`src/rtl/move_ctl.sv`:
```
// MIX MOVE sequencer: copies len words src->dst ascending via a shared memory req/gnt port.
// Latency: 3*len+2 cycles start-to-done with immediate grant; each grant stall adds one cycle.
// Backpressure: requests are held stable until mem_gnt; start is ignored while busy.
// Optional range check (abort with err instead of wrapping): define MOVE_RANGE_CHECK_EN.
module move_ctl #(
    parameter int AW        = 12,
    parameter int DW        = 31,
    parameter int LW        = 6,
    parameter int MEM_WORDS = 4000
) (
    input  logic          clk,
    input  logic          rst_n,
    input  logic          start,
    input  logic [AW-1:0] src,
    input  logic [AW-1:0] dst,
    input  logic [LW-1:0] len,
    output logic          busy,
    output logic          done,
    output logic          err,
    output logic [AW-1:0] ri1_out,
    output logic          mem_req,
    output logic          mem_we,
    output logic [AW-1:0] mem_addr,
    output logic [DW-1:0] mem_wdata,
    input  logic          mem_gnt,
    input  logic [DW-1:0] mem_rdata
);

    typedef enum logic [2:0] {IDLE, RD, RWAIT, WR, FIN} state_t;

    state_t        state, state_nx;
    logic [AW-1:0] src_q, dst_q;
    logic [LW-1:0] len_q;
    logic [LW-1:0] k;
    logic [LW-1:0] k_inc;
    logic [DW-1:0] buf_q;
    logic [AW-1:0] src_k, dst_k;
    logic          abort_start;
    logic          abort_next;

    assign k_inc = k + LW'(1);
    assign src_k = src_q + AW'(k);
    assign dst_k = dst_q + AW'(k);

`ifdef MOVE_RANGE_CHECK_EN
    logic abort_q;

    // Address a+off falls outside the populated memory (evaluated one bit wider so it cannot wrap).
    function automatic logic out_of_range(input logic [AW-1:0] a, input logic [LW-1:0] off);
        return ({1'b0, a} + (AW+1)'(off)) >= (AW+1)'(MEM_WORDS);
    endfunction

    // Checked before a word's RD; its WR uses the same k, so no separate check is needed there.
    assign abort_start = out_of_range(src, '0) | out_of_range(dst, '0);
    assign abort_next  = out_of_range(src_q, k_inc) | out_of_range(dst_q, k_inc);
`else
    assign abort_start = 1'b0;
    assign abort_next  = 1'b0;
    assign err         = 1'b0;
`endif

    // Next-state and memory-port drive; port outputs follow the state so reset drops mem_req at once.
    always_comb begin
        state_nx  = state;
        mem_req   = 1'b0;
        mem_we    = 1'b0;
        mem_addr  = '0;
        mem_wdata = buf_q;
        case (state)
            IDLE: begin
                if (start) begin
                    if (len == '0 || abort_start) state_nx = FIN;
                    else                          state_nx = RD;
                end
            end
            RD: begin
                mem_req  = 1'b1;
                mem_addr = src_k;
                if (mem_gnt) state_nx = RWAIT;
            end
            RWAIT: state_nx = WR;
            WR: begin
                mem_req  = 1'b1;
                mem_we   = 1'b1;
                mem_addr = dst_k;
                if (mem_gnt) begin
                    if (k_inc == len_q || abort_next) state_nx = FIN;
                    else                              state_nx = RD;
                end
            end
            FIN:     state_nx = IDLE;
            default: state_nx = IDLE;
        endcase
    end

    // State register, operand latches, word counter, data buffer and completion outputs.
    always_ff @(posedge clk or negedge rst_n) begin
        if (!rst_n) begin
            state   <= IDLE;
            src_q   <= '0;
            dst_q   <= '0;
            len_q   <= '0;
            k       <= '0;
            buf_q   <= '0;
            busy    <= 1'b0;
            done    <= 1'b0;
            ri1_out <= '0;
`ifdef MOVE_RANGE_CHECK_EN
            err     <= 1'b0;
            abort_q <= 1'b0;
`endif
        end else begin
            state <= state_nx;
            done  <= 1'b0;
            case (state)
                IDLE: begin
                    if (start) begin
                        src_q <= src;
                        dst_q <= dst;
                        len_q <= len;
                        k     <= '0;
                        busy  <= 1'b1;
`ifdef MOVE_RANGE_CHECK_EN
                        err     <= 1'b0;
                        abort_q <= (len != '0) && abort_start;
`endif
                    end
                end
                RWAIT: buf_q <= mem_rdata;
                WR: begin
                    if (mem_gnt) begin
                        k <= k_inc;
`ifdef MOVE_RANGE_CHECK_EN
                        abort_q <= (k_inc != len_q) && abort_next;
`endif
                    end
                end
                FIN: begin
                    // k equals the number of words fully copied, which is len on a clean finish.
                    done    <= 1'b1;
                    busy    <= 1'b0;
                    ri1_out <= dst_q + AW'(k);
`ifdef MOVE_RANGE_CHECK_EN
                    err     <= abort_q;
`endif
                end
                default: ;
            endcase
        end
    end

endmodule

```
`config.mk`:
```
export PLATFORM = ihp-sg13g2
export DESIGN_NAME = move_ctl
export DESIGN_NICKNAME = d
export VERILOG_FILES = /design/src/rtl/move_ctl.sv
export SDC_FILE = /design/constraint.sdc
export NUM_CORES = 1
export LEC_CHECK = 0
export BUFFER_PORTS_ARGS = -buffer_cell sg13g2_buf_2
export CAP_MARGIN = 30
export CORE_ASPECT_RATIO = 0.9
export CORE_UTILIZATION = 45
export DETAILED_ROUTE_END_ITERATION = 10
export PLACE_DENSITY = 0.7
export REMOVE_ABC_BUFFERS = 1
export SLEW_MARGIN = 20
export SYNTH_ARGS = -nofsm -noshare
export SYNTH_HDL_FRONTEND = slang
export SYNTH_SLANG_ARGS = --single-unit
```
`constraint.sdc`:
```
create_clock -name clk -period 3.15 [get_ports clk]
set_input_delay 0.315 -clock clk [delete_from_list [all_inputs] [get_ports clk]]
set_output_delay 0.315 -clock clk [all_outputs]
set_load 0.05 [all_outputs]
```
==> results of run 1 <==
==> metrics by stage <==
step                      utilization [%]  setup WS, ps  total power, W  hold WS [ps]  std cells
after floorplan                         -         804.9        0.003830         284.3        381
after global placement              53.24          1171        0.004398         274.8        536
after detailed placement            53.24          1097        0.004438         277.9        536
after CTS                           58.10         776.1        0.005570         188.0        565
after global routing                58.10         625.0        0.005793         178.8        565
final                               58.10         763.9        0.005531         211.8        565
==> flip-flops by register name, indices dropped and copies added (netlist names) <==
name / cells
busy: 1
len_q: 6
state: 3
ri1_out: 12
dst_q: 12
mem_wdata: 31
k: 6
src_q: 12
done: 1
==> cell usage after synthesis <==
cell / instances / area [sq um]
and3_1: 7 / 88.91
buf_4: 3 / 43.55
nand2_1: 31 / 225.0
a22oi_1: 4 / 43.39
or2_1: 2 / 18.14
or2_2: 1 / 10.89
a21o_2: 3 / 43.55
buf_8: 2 / 47.17
buf_1: 17 / 123.4
or4_1: 1 / 14.52
buf_2: 3 / 27.22
a221oi_1: 4 / 58.06
nor3_1: 11 / 99.79
tielo: 1 / 7.258
xor2_1: 8 / 116.1
and4_2: 1 / 16.33
xnor2_1: 24 / 348.4
a21oi_2: 2 / 29.03
a21oi_1: 16 / 145.2
nand4_1: 3 / 32.66
nor2b_1: 3 / 27.22
nand2_2: 1 / 10.89
nor2_1: 26 / 188.7
inv_4: 1 / 10.89
a21o_1: 3 / 38.10
nand3b_1: 8 / 101.6
nand3_1: 11 / 99.79
nor4_1: 1 / 10.89
inv_1: 16 / 87.09
mux2_1: 67 / 1216
o21ai_1: 30 / 272.2
dfrbpq_1: 84 / 4115
and2_1: 6 / 54.43
nand2b_1: 1 / 9.072
or3_1: 2 / 25.40
nor2_2: 2 / 21.77
buf_16: 1 / 45.36
==> area by class of cell <==
class / count / area share [%]
Clock buffer: 17 / 7.687
Clock inverter: 12 / 0.6700
Inverter: 17 / 1.005
Multi-Input combinational cell: 279 / 34.52
Sequential cell: 84 / 42.21
Tie cell: 1 / 0.07445
Timing Repair Buffer: 155 / 13.83
==> worst paths after layout <==
| check | to | depth (start not counted) | slack (ps) | startpoint |
|---|---|---|---|---|
| min | mem_wdata[2]$_DFFE_PN0P_ | 2 | 210 | mem_rdata[2] |
| max reg2reg | ri1_out[11]$_DFFE_PN0P_ | 8 | 1460 | k[0]$_DFFE_PN0P_ |
| min in group asynchronous | ri1_out[7]$_DFFE_PN0P_ | 1 | 290 | rst_n |
| max | mem_addr[11] | 9 | 760 | k[1]$_DFFE_PN0P_ |
| max in group asynchronous | mem_wdata[23]$_DFFE_PN0P_ | 4 | 2120 | rst_n |
| min reg2reg | ri1_out[3]$_DFFE_PN0P_ | 2 | 280 | ri1_out[3]$_DFFE_PN0P_ |
==> layer usage <==
metal,up-vias,GRT usage (%)
Metal1,1776,-
Metal4,0,0
Metal3,38,11.62
Metal2,1544,21.45
Metal5,-,0
==> kinds of logic (layout without fill, tap and decap cells) <==
kind of cell | count (synthesis) | after routing | share of synthesized area, %
xor gates and xnor gates | 32 | 32 | 5.900
AOI/OAI and AO/OA | 62 | 62 | 7.995
DFF | 84 | 84 | 52.27
other | 1 | 1 | 0.09219
buffers and inverters | 43 | 201 | 4.886
muxes | 67 | 67 | 15.44
and+or+nand+nor | 118 | 118 | 13.41
==> layout by cell type, fill, tap and decap left out, types with 2 or more instances in the layout <==
cell type	synthesis	routed
or3_1	2	2
a221oi_1	4	4
dfrbpq_1	84	84
inv_1	16	28
and3_1	7	7
nand3_1	11	11
nand4_1	3	3
nor2_1	26	26
nand3b_1	8	8
xor2_1	8	8
buf_1	17	32
nor2_2	2	2
nor3_1	11	11
and2_1	6	6
a22oi_1	4	4
a21oi_1	16	16
a21o_1	3	3
buf_16	1	16
a21oi_2	2	2
mux2_1	67	67
xnor2_1	24	24
nor2b_1	3	3
o21ai_1	30	30
nand2_1	31	31
buf_2	3	123
or2_1	2	2
a21o_2	3	3
==> power by group <==
group / total, W / internal, W / switching (W)
combinational: 0.00209 / 0.000801 / 0.00129
clock: 0.00111 / 0.000770 / 0.000341
sequential: 0.00233 / 0.00208 / 0.000252
==> metrics.csv, run 1 <==
stage,metric,value,unit
sta,relSlewSlack,86.96,%
detailed_routing,wl_metal4,162,microns
critical_path,worstPathArrival,2070,ps
global_route,grt_start_max_net_pins,17,
critical_path,max_stage_delay,310,ps
synthesis,ys_seq_elements,84,
sta,drv_slew,0,
sta,worst_slew_pin_slew,327.0,ps
pwr,p_per_area,567.3,mW/mm^2
die,chipWidth,174.4,microns
die,chipHeight,160.5,microns
global_route,grt_use_total,7.973,%
detailed_routing,drt-metal2-wl,9314,microns
sta,fanout_violations,1,
die,io_pins,125,
die,num_tap_cells,0,
cts,cts_tree,done,
global_route,antenna_found_initial,0,
outcome,violations,fanout limit,
finish,num_antenna_cells,0,
critical_path,critical_path_buf_inv_count,2,
sta,fin_worst_skew,7.784,ps
critical_path,crit_family,compound AO/OA/AOI/OAI gates,
critical_path,cp.required,2830,ps
finish,drive_gt1_share,26.73,%
cts,clkSinkCount,84,
die,fp-row-count,32,
finish,finalInstanceArea,0.009749,sq mm
sta,hold_violations,0,
sta,fmax,419.1,MHz
sta,setup_viol,0,
cts,cts_root_buf,buf_8,
synthesis,synth_cell_types,37,
critical_path,critPathSlowestCell,a221oi_1,
detailed_routing,dr_wl_metal3,6589,microns
placement,placed_area,0.008934,sq mm
critical_path,path_max_fanout,8,
critical_path,path_class,reg2out,
pwr,vdd_drop_max,5842,uV
hold_path,hold_class,in2reg,
cts,cts_setup_buffers,0,
cts,post_cts_resized,0,
detailed_routing,routedWlPerCell,28.44,microns
detailed_routing,dr.pass1.iters,4,
run,drv_cap,0,
sta,rsz0062_at_grt,false,
detailed_routing,viasPerCell,5.943,
global_route,grt_pass1_wl,25210,microns
detailed_routing,top_layer,Metal4,
detailed_routing,num_vias,3358,
die,initial_core_util,46.92,%
die,dieArea,0.02799,sq mm
sta,setup_tns,0,ps
detailed_routing,ant_nets,0,
cts,cts_buffers,17,
finish,final_nets,620,
placement,dp_hpwl,13070,microns
detailed_routing,drtIter0Drc,190,
finish,area_growth,23.83,%
finish,seq_area,0.004115,sq mm
cts,clk_latency,290,ps
global_route,grt_pass1_vias,3673,
critical_path,worst_setup_path_end_kind,output pin,
detailed_routing,drc,0,
synthesis,netlist_instances,407,
critical_path,cp-start-kind,flop,
finish,fillers,876,
pwr,p_leak,510.6,nW
critical_path,path_cells,buf_1 > nor2_1 > o21ai_1 > a21o_2 > a221oi_1 > or3_1 > mux2_1 > a21o_1 > buf_2,
finish,multi_input_comb_area,0.003366,sq mm
outcome,status,"finished, violations left",
die,coreArea,0.01678,sq mm
cts,clkTransAtPathRegs,30,ps
placement,gp_congestion,0.5056,
global_route,grt_overflow,0,
cts,htreeDepth,4,
synthesis,syn_area,0.007873,sq mm
synthesis,avgSynthCellArea,19.34,sq um
sta,period_minus_slack,2386,ps
cts,postCtsHoldBufs,0,
sta,fin_crit_sh,75.75,%
detailed_routing,routed_wl,16070,microns
cts,clock_path_buffers,2,
placement,io_buffers,123,
synthesis,yosysWarnings,1,
synthesis,ys_seq_area_share,52.27,%
Note: power is estimated with default switching activity, not from simulation.
==> run 2: changes to the inputs <==
--- a/config.mk
+++ b/config.mk
@@ -10,7 +10,7 @@
 export CORE_ASPECT_RATIO = 0.9
 export CORE_UTILIZATION = 45
 export DETAILED_ROUTE_END_ITERATION = 10
-export PLACE_DENSITY = 0.7
+export PLACE_DENSITY = 0.73
 export REMOVE_ABC_BUFFERS = 1
 export SLEW_MARGIN = 20
 export SYNTH_ARGS = -nofsm -noshare
==> constraint.sdc (replaced) <==
create_clock -name clk -period 2 [get_ports clk]
set_input_delay 0.2 -clock clk [delete_from_list [all_inputs] [get_ports clk]]
set_output_delay 0.2 -clock clk [all_outputs]
set_load 0.05 [all_outputs]
==> metrics.csv, run 2 (synthesis results as in run 1) <==
stage,metric,value,unit
critical_path,crit_path_start,k[1]$_DFFE_PN0P_,
finish,final_nets,640,
die,num_tap_cells,0,
sta,fin_worst_skew,3.069,ps
cts,clkTransAtPathRegs,30,ps
pwr,p_total,0.008907,W
die,chipWidth,174.4,microns
cts,cts_buffers,17,
sta,hold_violations,0,
critical_path,critPathCapture,mem_addr[11],
hold_path,hold_class,in2reg,
finish,fillers,887,
sta,relSlewSlack,86.22,%
critical_path,cp-start-kind,flop,
critical_path,path_class,reg2out,
critical_path,ff2ff_setup_slack,220,ps
finish,largest_register_ffs,31,
outcome,violations,fanout limit,
sta,setup_viol,0,
detailed_routing,num_vias,3551,
detailed_routing,routed_wl,16980,microns
finish,final_cell_mix,"121 x buf_2, 79 x dfrbpq_1, 67 x mux2_1",
detailed_routing,ant_nets,0,
global_route,antenna_found_initial,0,
global_route,grt_pass1_vias,3599,
die,io_pins,125,
placement,gp_congestion,0.4792,
critical_path,worstPathArrival,1720,ps
placement,dpl_worst_slack,328.7,ps
sta,fanout_violations,1,
finish,drive_gt1_share,27.86,%
cts,clkSinkCount,84,
global_route,grt_overflow,0,
sta,fmax,520.6,MHz
critical_path,reg2reg_depth,9,
global_route,grt_pass1_wl,25420,microns
pwr,p_per_area,893.4,mW/mm^2
detailed_routing,viasPerCell,6.070,
critical_path,r2r-end,state[2]$_DFFE_PN0P_,
critical_path,cp.required,1800,ps
sta,fin_crit_sh,96.04,%
critical_path,path_max_fanout,6,
sta,worst_slew_pin_slew,345.6,ps
detailed_routing,dr.pass1.iters,4,
cts,htreeDepth,4,
finish,area_growth,26.64,%
die,dieArea,0.02799,sq mm
critical_path,worst_setup_path_end_kind,output pin,
die,coreArea,0.01678,sq mm
global_route,grt_use_total,8.139,%
detailed_routing,drtIter0Drc,226,
run,drv_cap,0,
cts,clk_latency,290,ps
pwr,vdd_drop_max,9091,uV
placement,dp_hpwl,13350,microns
detailed_routing,drc,0,
sta,final.setup.worst_slack,79.24,ps
sta,rsz0062_at_grt,true,
die,initial_core_util,46.92,%
cts,cts_root_buf,buf_8,
sta,drv_slew,0,
cts,cts_tree,done,
die,fp-row-count,32,
cts,clock_path_buffers,2,
sta,period_minus_slack,1921,ps
die,chipHeight,160.5,microns
finish,fin_util,59.42,%
finish,num_antenna_cells,0,
outcome,status,"finished, violations left",
global_route,grt_start_max_net_pins,17,
cts,postCtsHoldBufs,0,
finish,final_common_cell,buf_2,
detailed_routing,routedWlPerCell,29.03,microns
critical_path,r2r-start,k[1]$_DFFE_PN0P_,
pwr,p_leak,495.1,nW
placement,io_buffers,123,
==> run 2: cell types whose count changed in the layout (fill, tap and decap cells not counted), sizes merged <==
cell and change:
buf +20
==> run 2: through the flow <==
stage          hold WS, ps  std cells  cell area (sq um)  setup TNS (ps)
3_5_place_dp         274.5        541               8992               0
5_1_grt              72.55        585               9970          -111.4
3_3_place_gp         272.4        541               8992               0
4_1_cts              73.99        572               9827               0
2_1_floorplan        284.3        381               7586          -10700
6_report             95.52        585               9970               0
==> run 2: report_power, final <==
part | internal [W] | switching, W | total (W)
clock | 0.00121 | 0.000567 | 0.00178
combinational | 0.00136 | 0.00210 | 0.00347
sequential | 0.00329 | 0.000373 | 0.00366
total | 0.00586 | 0.00304 | 0.00891
==> run 2: timing repair <==
item                       CTS  global route
setup endpoints to repair    2             9
setup buffers                2            13
pin swaps                    2             7
gates resized for setup      1            13
==> run 2: worst max-delay path, cell delays in order, from the launching register on <==
cell	delay, ps
dfrbpq_2	210
a22oi_1	130
o21ai_1	160
a21o_2	190
a221oi_1	180
or3_1	160
mux2_1	160
a21o_1	110
buf_4	110
==> run 2: worst min-delay path by stage <==
stage	start	to	cells after the start
floorplan	state[2]$_DFFE_PN0P_	state[2]$_DFFE_PN0P_	1
global placement	ri1_out[9]$_DFFE_PN0P_	ri1_out[9]$_DFFE_PN0P_	2
detailed placement	ri1_out[2]$_DFFE_PN0P_	ri1_out[2]$_DFFE_PN0P_	2
CTS	mem_rdata[9]	mem_wdata[9]$_DFFE_PN0P_	2
global route	mem_rdata[19]	mem_wdata[19]$_DFFE_PN0P_	2
finish	mem_rdata[9]	mem_wdata[9]$_DFFE_PN0P_	2
==> run 2: layout make-up <==
class	instances	area (sq um)	area share, %
tie	1	7.258	0.07279
timing repair buffer	175	1550	15.54
sequential	84	4124	41.36
inverter	17	97.98	0.9827
multi-input combinational	279	3377	33.87
clock buffer	17	749.3	7.516
clock inverter	12	65.32	0.6551
==> run 2: routing by layer <==
metal,GRT usage [%],part of all wire (%),wire length [microns]
Metal5,0,0.16,28
Metal4,0,3.0,507
Metal3,11.64,40,6853
Metal2,22.18,56,9592
==> run 3: changes to the inputs <==
--- a/config.mk
+++ b/config.mk
@@ -10,9 +10,8 @@
 export CORE_ASPECT_RATIO = 0.9
 export CORE_UTILIZATION = 45
 export DETAILED_ROUTE_END_ITERATION = 10
-export PLACE_DENSITY = 0.73
+export PLACE_DENSITY = 0.7
 export REMOVE_ABC_BUFFERS = 1
-export SLEW_MARGIN = 20
 export SYNTH_ARGS = -nofsm -noshare
 export SYNTH_HDL_FRONTEND = slang
 export SYNTH_SLANG_ARGS = --single-unit
==> constraint.sdc (replaced) <==
create_clock -name clk -period 1.9 [get_ports clk]
set_input_delay 0.19 -clock clk [delete_from_list [all_inputs] [get_ports clk]]
set_output_delay 0.19 -clock clk [all_outputs]
set_load 0.05 [all_outputs]
==> metrics.csv, run 3 (synthesis results as in run 1) <==
stage,metric,value,unit
sta,fin_crit_sh,99.68,%
die,fp-row-count,32,
finish,drive_gt1_share,30.12,%
sta,worst_slew_pin_slew,434.6,ps
die,dieArea,0.02799,sq mm
die,initial_core_util,46.92,%
die,chipWidth,174.4,microns
finish,final_common_cell,buf_2,
global_route,grt_pass1_vias,3719,
cts,clkTransAtPathRegs,30,ps
critical_path,reg2reg_depth,8,
sta,rsz0062_at_grt,true,
pwr,p_per_area,946.0,mW/mm^2
pwr,vdd_drop_max,10230,uV
detailed_routing,drtIter0Drc,228,
sta,relSlewSlack,82.67,%
sta,fin_hold_ws,90.27,ps
finish,finalInstanceArea,0.01022,sq mm
global_route,grt_use_total,8.265,%
finish,final_cell_mix,"121 x buf_2, 77 x dfrbpq_1, 67 x mux2_1",
global_route,grt_start_max_net_pins,17,
detailed_routing,routedWlPerCell,28.23,microns
cts,cts_tree,done,
cts,cts_buffers,17,
critical_path,worstPathArrival,1700,ps
global_route,grt_pass1_wl,26010,microns
hold_path,hold_path_depth,2,
critical_path,path_max_fanout,5,
hold_path,hold_class,in2reg,
detailed_routing,ant_nets,0,
cts,clk_latency,290,ps
placement,dp_cells,544,
detailed_routing,drc,0,
placement,dp_hpwl,13320,microns
global_route,grt_overflow,0,
finish,area_growth,29.82,%
sta,drv_slew,0,
cts,htreeDepth,4,
die,num_tap_cells,0,
detailed_routing,viasPerCell,5.922,
die,chipHeight,160.5,microns
sta,period_minus_slack,1894,ps
sta,setup_viol,0,
die,coreArea,0.01678,sq mm
placement,placed_area,0.008998,sq mm
outcome,status,"finished, violations left",
finish,final_nets,656,
sta,fin_worst_skew,3.910,ps
pwr,p_leak,489.4,nW
critical_path,cp.required,1710,ps
finish,fillers,865,
critical_path,path_class,reg2out,
detailed_routing,dr.pass1.iters,4,
die,io_pins,125,
placement,io_buffers,123,
critical_path,worst_setup_path_end_kind,output pin,
critical_path,ff2ff_setup_slack,370,ps
cts,cts_root_buf,buf_8,
sta,fmax,528.0,MHz
cts,clock_path_buffers,2,
detailed_routing,routed_wl,16960,microns
outcome,violations,fanout limit,
sta,fanout_violations,1,
placement,gp_congestion,0.5098,
detailed_routing,num_vias,3559,
run,drv_cap,0,
critical_path,cp-start-kind,flop,
sta,hold_violations,0,
finish,num_antenna_cells,0,
global_route,antenna_found_initial,0,
pwr,p_total,0.009668,W
finish,final-instance-count-excl-fill,601,
finish,largest_register_ffs,31,
cts,clkSinkCount,84,
run 3: cell count changes in the layout (fill, tap and decap cells not counted), moves of 2 or more:
| cell | delta |
|---|---|
| nand2_2 | +2 |
| dfrbpq_1 | -2 |
| nor3_1 | -3 |
| buf_1 | +12 |
| nand2_1 | -2 |
| nor2_2 | +4 |
| a21oi_2 | +2 |
| buf_8 | +5 |
| dfrbpq_2 | +2 |
| nor2_1 | -4 |
| a21oi_1 | -2 |
| nor3_2 | +3 |
run 3: path summary, 6_finish.rpt:
check	startpoint	end
max reg2reg	k[0]$_DFFE_PN0P_	state[2]$_DFFE_PN0P_
min	mem_rdata[9]	mem_wdata[9]$_DFFE_PN0P_
min in group asynchronous	rst_n	src_q[7]$_DFFE_PN0P_
min reg2reg	ri1_out[0]$_DFFE_PN0P_	ri1_out[0]$_DFFE_PN0P_
max in group asynchronous	rst_n	mem_wdata[0]$_DFFE_PN0P_
max	k[1]$_DFFE_PN0P_	mem_addr[9]
run 3: cell type report:
type,count,area (sq um),area share (%)
timing repair buffer,191,1740,17.02
clock inverter,12,65.32,0.6391
inverter,17,99.79,0.9764
sequential,84,4128,40.39
multi-input combinational,279,3431,33.57
clock buffer,17,749.3,7.332
tie,1,7.258,0.07101
run 3: layer usage:
layer | share of wire, % | GRT usage (%) | wire length, microns | vias to the layer above
Metal1 | - | - | - | 1850
Metal3 | 41 | 12.08 | 6966 | 79
Metal2 | 57 | 22.18 | 9676 | 1626
Metal4 | 1.8 | 0 | 299 | 4
Metal5 | 0.12 | 0 | 21 | -
run 3: where the power goes:
| group | internal (W) | total, W | switching [W] |
|---|---|---|---|
| clock | 0.00128 | 0.00186 | 0.000578 |
| combinational | 0.00164 | 0.00394 | 0.00230 |
| sequential | 0.00346 | 0.00387 | 0.000408 |
run 3: critical path, cell delays in order, from the launching register on:
cell	delay, ps
dfrbpq_2	210
a22oi_1	120
o21ai_1	170
a21o_2	180
a221oi_1	190
buf_2	140
xnor2_1	90
a22oi_1	80
o21ai_1	80
buf_4	160
run 3: stage by stage:
| stage | setup WS, ps | TNS (ps) | utilization, % |
|---|---|---|---|
| 6_report | 6.114 | 0 | 60.91 |
| 4_1_cts | 1.188 | 0 | 59.61 |
| 3_5_place_dp | 192.5 | 0 | 53.62 |
| 5_1_grt | -122.3 | -657.0 | 60.91 |
| 2_1_floorplan | -445.1 | -13800 | - |
| 3_3_place_gp | 230.0 | 0 | 53.62 |
run 3: timing repair:
action | 4_1_cts | 5_1_grt
resized for setup | 13 | 31
hold buffers | 0 | 0
setup endpoints to repair | 9 | 10
setup buffers | 20 | 10
cloned | 0 | 0
pin swaps | 15 | 22
